<file path="config.mk">
export PLATFORM = asap7
export DESIGN_NAME = multicycle_core
export DESIGN_NICKNAME = d
export VERILOG_FILES = /design/src/rtl/multicycle_core.sv
export SDC_FILE = /design/constraint.sdc
export NUM_CORES = 2
export LEC_CHECK = 0
export BUFFER_PORTS_ARGS = -buffer_cell BUFx3_ASAP7_75t_R
export CAP_MARGIN = 40
export CORE_UTILIZATION = 50
export CORNER = TC
export DETAILED_ROUTE_END_ITERATION = 16
export PLACE_DENSITY = 0.7
export RECOVER_POWER = 100
export SKIP_LAST_GASP = 1
export SLEW_MARGIN = 10
export SYNTH_ARGS = -nofsm -noshare
export SYNTH_HDL_FRONTEND = slang
export SYNTH_SLANG_ARGS = --single-unit
</file>
<file path="constraint.sdc">
# times in ps, capacitances in fF
create_clock -name clk -period 1260 [get_ports clk]
set_clock_uncertainty 15 [all_clocks]
set_input_delay 315 -clock clk [delete_from_list [all_inputs] [get_ports clk]]
set_output_delay 315 -clock clk [all_outputs]
set_load 0.5 [all_outputs]
</file>
<file path="src/rtl/multicycle_core.sv">
// rtl/multicycle_core.sv - multi-cycle MIPS-subset core with handshaked instruction/data memories
//
// Purpose: executes one instruction at a time through FETCH/DECODE/EXEC/[MEM]/WB,
// holding memory requests stable across any number of wait states.
// Ports:
//   clk, rst_n                       clock (rising edge), asynchronous active-low reset
//   imem_req/addr/ack/rdata          instruction fetch handshake (word address = pc)
//   dmem_req/we/addr/wdata/ack/rdata data load/store handshake (word address)
//   halted                           high once a HALT opcode has been decoded
//   retire, retire_pc/we/rd/data     one-cycle completion pulse and what it wrote

module multicycle_core #(
  parameter int XLEN  = 32,
  parameter int PC_W  = 32,
  parameter int NREGS = 32,
  parameter logic [PC_W-1:0] RESET_PC = '0
) (
  input  logic            clk,
  input  logic            rst_n,
  output logic            imem_req,
  output logic [PC_W-1:0] imem_addr,
  input  logic            imem_ack,
  input  logic [31:0]     imem_rdata,
  output logic            dmem_req,
  output logic            dmem_we,
  output logic [XLEN-1:0] dmem_addr,
  output logic [XLEN-1:0] dmem_wdata,
  input  logic            dmem_ack,
  input  logic [XLEN-1:0] dmem_rdata,
  output logic            halted,
  output logic            retire,
  output logic [PC_W-1:0] retire_pc,
  output logic            retire_we,
  output logic [4:0]      retire_rd,
  output logic [XLEN-1:0] retire_data
);

  localparam int RI = (NREGS > 1) ? $clog2(NREGS) : 1;

  localparam logic [5:0] OP_R = 6'd0,  OP_J = 6'd2,   OP_JAL = 6'd3,  OP_BEQ = 6'd4;
  localparam logic [5:0] OP_BNE = 6'd5, OP_ADDI = 6'd8, OP_ORI = 6'd13, OP_LW = 6'd35;
  localparam logic [5:0] OP_ANDI = 6'd36, OP_SW = 6'd43, OP_HALT = 6'h3F;
  localparam logic [5:0] F_SLL = 6'd0, F_SRL = 6'd2, F_JR = 6'd8, F_MUL = 6'd24;
  localparam logic [5:0] F_ADD = 6'd32, F_AND = 6'd36, F_OR = 6'd37, F_NOR = 6'd39, F_SLT = 6'd42;

  typedef enum logic [2:0] {S_FETCH, S_DECODE, S_EXEC, S_MEM, S_WB, S_HALT} state_t;

  state_t state, state_nx;

  logic [PC_W-1:0] pc, npc;
  logic [31:0]     ir;
  logic [XLEN-1:0] a, b, result;
  logic            wb_we;
  logic [4:0]      wb_rd;
  logic            started;   // keeps imem_req low for the first cycle out of reset
  logic [XLEN-1:0] regs [NREGS];

  logic [5:0]  op, funct;
  logic [4:0]  rs_f, rt_f, rd_f, shamt;
  logic [15:0] imm;

  assign op    = ir[31:26];
  assign rs_f  = ir[25:21];
  assign rt_f  = ir[20:16];
  assign rd_f  = ir[15:11];
  assign shamt = ir[10:6];
  assign funct = ir[5:0];
  assign imm   = ir[15:0];

  // Execute-stage combinational results, registered at the end of EXEC.
  logic [XLEN-1:0] x_res;
  logic [PC_W-1:0] x_npc, pc1, jt;
  logic            x_we;
  logic [4:0]      x_rd;
  logic [XLEN-1:0] sext, zext;
  logic [PC_W-1:0] psext;

  always_comb begin
    sext  = {{(XLEN-16){imm[15]}}, imm};
    zext  = {{(XLEN-16){1'b0}}, imm};
    psext = {{(PC_W-16){imm[15]}}, imm};
    pc1   = pc + 1'b1;
    jt    = pc;
    jt[25:0] = ir[25:0];
    x_res = '0;
    x_npc = pc1;
    x_we  = 1'b0;
    x_rd  = '0;
    case (op)
      OP_R: begin
        x_we = 1'b1;
        x_rd = rd_f;
        case (funct)
          F_ADD:   x_res = a + b;
          F_AND:   x_res = a & b;
          F_OR:    x_res = a | b;
          F_NOR:   x_res = ~(a | b);
          F_MUL:   x_res = a * b;
          F_SLT:   x_res = XLEN'($signed(a) < $signed(b));
          F_SLL:   x_res = b << shamt;
          F_SRL:   x_res = b >> shamt;
          F_JR: begin
            x_we  = 1'b0;
            x_npc = PC_W'(a);
          end
          default: x_we = 1'b0;
        endcase
      end
      OP_ADDI: begin x_we = 1'b1; x_rd = rt_f; x_res = a + sext; end
      OP_ANDI: begin x_we = 1'b1; x_rd = rt_f; x_res = a & zext; end
      OP_ORI:  begin x_we = 1'b1; x_rd = rt_f; x_res = a | zext; end
      OP_LW:   begin x_we = 1'b1; x_rd = rt_f; x_res = a + sext; end
      OP_SW:   x_res = a + sext;
      OP_BEQ:  if (a == b) x_npc = pc1 + psext;
      OP_BNE:  if (a != b) x_npc = pc1 + psext;
      OP_J:    x_npc = jt;
      OP_JAL: begin
        x_npc = jt;
        x_we  = 1'b1;
        x_rd  = 5'd31;
        x_res = XLEN'(pc1);
      end
      default: ;
    endcase
    // r0 is hard-wired: a write aimed at it is dropped and not reported.
    if (x_rd[RI-1:0] == '0) x_we = 1'b0;
    if (!x_we) x_rd = '0;
  end

  always_comb begin
    state_nx = state;
    case (state)
      S_FETCH:  if (imem_req && imem_ack) state_nx = S_DECODE;
      S_DECODE: state_nx = (op == OP_HALT) ? S_HALT : S_EXEC;
      S_EXEC:   state_nx = (op == OP_LW || op == OP_SW) ? S_MEM : S_WB;
      S_MEM:    if (dmem_ack) state_nx = S_WB;
      S_WB:     state_nx = S_FETCH;
      default:  state_nx = S_HALT;
    endcase
  end

  always_ff @(posedge clk or negedge rst_n) begin
    if (!rst_n) begin
      state   <= S_FETCH;
      pc      <= RESET_PC;
      npc     <= RESET_PC;
      ir      <= '0;
      a       <= '0;
      b       <= '0;
      result  <= '0;
      wb_we   <= 1'b0;
      wb_rd   <= '0;
      started <= 1'b0;
      for (int i = 0; i < NREGS; i++) regs[i] <= '0;
    end else begin
      state   <= state_nx;
      started <= 1'b1;
      case (state)
        S_FETCH:  if (imem_req && imem_ack) ir <= imem_rdata;
        S_DECODE: begin
          a <= regs[rs_f[RI-1:0]];
          b <= regs[rt_f[RI-1:0]];
        end
        S_EXEC: begin
          result <= x_res;
          npc    <= x_npc;
          wb_we  <= x_we;
          wb_rd  <= x_rd;
        end
        S_MEM:    if (dmem_ack && op == OP_LW) result <= dmem_rdata;
        S_WB: begin
          if (wb_we) regs[wb_rd[RI-1:0]] <= result;
          pc <= npc;
        end
        default: ;
      endcase
    end
  end

  assign imem_req    = (state == S_FETCH) && started;
  assign imem_addr   = pc;
  assign dmem_req    = (state == S_MEM);
  assign dmem_we     = dmem_req && (op == OP_SW);
  assign dmem_addr   = dmem_req ? result : '0;
  assign dmem_wdata  = dmem_we ? b : '0;
  assign halted      = (state == S_HALT);
  assign retire      = (state == S_WB);
  assign retire_pc   = retire ? pc : '0;
  assign retire_we   = retire && wb_we;
  assign retire_rd   = retire ? wb_rd : '0;
  assign retire_data = retire ? result : '0;

endmodule

</file>
==> results.cfg <==
[clock_tree]
htree_levels = 3
cts_buffer_depth = 4
cts_buffers = 79
cts_hold_buf = 0
cts_setup_buffers = 0
path_clk_slew_ps = 21
cts_sinks = 1226
cts_tree = done
post_cts_resized = 0
root_buffer = BUFx16f
clkLatencyLatePin_ps = 127

[status]
status = finished, violations left
violations = max-capacitance violations, max-slew violations

[sta]
hold_viol_final = 0
fin_tns_setup_ps = 0
fin_crit_ps = 1193
tightestPinTransition_ps = 642
setup_viol = 0
rsz0062_at_grt = false
maxSlewHeadroom_pct = -101
max_freq_mhz = 839
drv_slew = 1638
post-route-period-util_pct = 94.7

[synth]
synth_largest_area_cell = DFFASRHQNx1
synth-seq-cells = 1226
synth.most_common_cell = NAND2x1
avgSynthCellArea_sq_um = 0.122
synth_cells = 12590
ys.flop_type = DFFASRHQNx1
synth.top_cell.area_share_pct = 30.2
synth_area_leaders = DFFASRHQNx1 30%, OA211x2 8.6%, NAND2x1 8.6%
synthTopCellsByCount = 1,506 x NAND2x1, 1,392 x INVx1, 1,226 x DFFASRHQNx1, 1,194 x BUFx2, 1,140 x OA211x2
seq_area_frac_synth_pct = 30.2
ys_types = 50
synthArstFlopShare_pct = 100
netlist_area_sq_mm = 0.00154
yosys_warnings = 1

[floorplanning]
core-area_sq_mm = 0.00307
die_h_um = 57.5
die_area_sq_mm = 0.00330
rows = 205
ios = 239
start_util_pct = 50.2
die_w_um = 57.5

[global_routing]
overflow = 0
grt_first_pass_wirelength_um = 69900
grt_max_degree = 134
grt.total_usage_pct = 17.3
grt_pass1_vias = 109100

[worst_setup_path]
required_ps = 1356
cp_data_arrival_time_ps = 1289
cp_max_fo = 13
startpoint_type = register
path_class = register to register
end_kind = register

[detailed_routing]
viasPerCell = 9.12
drtIter0Drc = 3808
ant_nets = 0
num_vias = 127002
routed_wl_um = 49600
drtPass1Iterations = 8
drc = 0
wl_per_cell_um = 3.56

[place]
dp_hpwl_um = 32900
io_buffers = 238
globalplace.congestion = 0.663

[layout]
diodes = 0
fillCellCount = 15840
syn_to_final_growth_pct = 4.90
drive_gt1_share_pct = 30.4
nets = 13721

[run]
drv_cap = 5

[worst_hold_path]
min_path_type = register to register
==> final timing paths <==
kind                                        from                endpoint  slack, ps  cells after the start
max in group asynchronous                  rst_n   regs[875]$_DFFE_PN0P_        413                      3
min reg2reg                regs[380]$_DFFE_PN0P_   regs[380]$_DFFE_PN0P_         42                      1
max reg2reg                     b[4]$_DFFE_PN0P_  result[31]$_DFFE_PN0P_         67                     27
min in group asynchronous                  rst_n    regs[69]$_DFFE_PN0P_        226                      1
max                             b[4]$_DFFE_PN0P_  result[31]$_DFFE_PN0P_         67                     27
min                        regs[380]$_DFFE_PN0P_   regs[380]$_DFFE_PN0P_         42                      1
==> worst max-delay path, cell delays in order (launching register included) <==
cell and delay [ps]:
DFFASRHQNx1 107, BUFx2 68, NOR2x1 34, FAx1 54, INVx1 22, FAx1 46
INVx1 21, FAx1 59, INVx1 25, FAx1 44, INVx1 20, FAx1 46
INVx1 20, FAx1 39, INVx1 20, FAx1 68, INVx1 27, FAx1 116
XOR2x2 66, AND2x2 27, AND3x1 27, AOI221x1 26, OA21x2 33, XNOR2x2 27
AO221x1 32, AO221x1 31, AO221x1 31, AO22x1 27
==> cell families after synthesis <==
group                    synth area share (%)
adder cells (fa/ha/maj)                  6.04
XOR/XNOR                                 4.05
buffers and inverters                    9.71
other                                 0.00284
AO/OA/AOI/OAI                            25.7
flip-flops                               30.2
AND/OR/NAND/NOR                          24.3
==> layout make-up <==
| type | instances | area (sq um) | share of cell area (%) |
|---|---|---|---|
| clock inverters | 26 | 2.58 | 0.160 |
| tie cells | 1227 | 53.7 | 3.33 |
| inverters | 1393 | 61.1 | 3.79 |
| flip-flops and latches | 1226 | 465 | 28.8 |
| repair buffers | 560 | 50.4 | 3.13 |
| multi-input cells | 8764 | 924 | 57.3 |
| clock buffers | 113 | 39.0 | 2.41 |
| well taps | 617 | 18.0 | 1.11 |
==> sequential cells by signal (all words and copies together) (netlist names) <==
register,count
a,32
b,32
imem_addr,32
ir,32
npc,32
regs,1024
result,32
started,1
state,3
wb_rd,5
wb_we,1
==> metal layers <==
| metal | GRT usage (%) | wire length, um | up-vias |
|---|---|---|---|
| M5 | 4.60 | 2230 | 36 |
| M2 | 37.9 | 14200 | 70832 |
| M1 | - | - | 41292 |
| M7 | 0.0217 | 7 | - |
| M4 | 6.40 | 8760 | 1483 |
| M6 | 0.00187 | 25 | 6 |
| M3 | 36.0 | 24400 | 13353 |
==> metrics by stage <==
step	utilization (%)	hold WS, ps	area [sq um]	instances	setup WS (ps)
3_5_place_dp	51.4	43.0	1580	13779	95.3
5_1_grt	52.6	43.6	1610	13926	24.3
4_1_cts	52.8	43.0	1620	13918	89.3
2_1_floorplan	-	41.1	1590	13816	129
6_report	52.6	42.5	1610	13926	67.4
3_3_place_gp	51.4	42.7	1580	13773	112
==> cells in the final DEF (no fill, tap or decap), types with 24 or more instances in the layout <==
| cell type | Yosys | routed |
|---|---|---|
| NOR2x1 | 881 | 881 |
| OR2x2 | 168 | 168 |
| XNOR2x2 | 268 | 268 |
| BUFx2 | 1194 | 273 |
| AO32x1 | 32 | 32 |
| FAx1 | 402 | 402 |
| AO21x1 | 856 | 856 |
| INVx1 | 1392 | 1385 |
| BUFx24 | 0 | 77 |
| MAJx2 | 83 | 83 |
| AND3x1 | 320 | 320 |
| OR3x1 | 827 | 827 |
| OA211x2 | 1140 | 1140 |
| DFFASRHQNx1 | 1226 | 1226 |
| BUFx3 | 4 | 246 |
| AO22x1 | 24 | 24 |
| OAI21x1 | 55 | 55 |
| TIEHIx1 | 1 | 1227 |
| AND4x1 | 27 | 27 |
| BUFx6f | 3 | 40 |
| XOR2x2 | 118 | 118 |
| OAI22x1 | 25 | 25 |
| AND2x2 | 391 | 391 |
| OR4x1 | 50 | 50 |
| AOI21x1 | 219 | 219 |
| AO221x1 | 117 | 117 |
| NAND2x1 | 1506 | 1506 |
| OA21x2 | 1115 | 1115 |
Power is not shown: default switching activity piles up to over one toggle a cycle in this logic, so the estimate is an artifact.
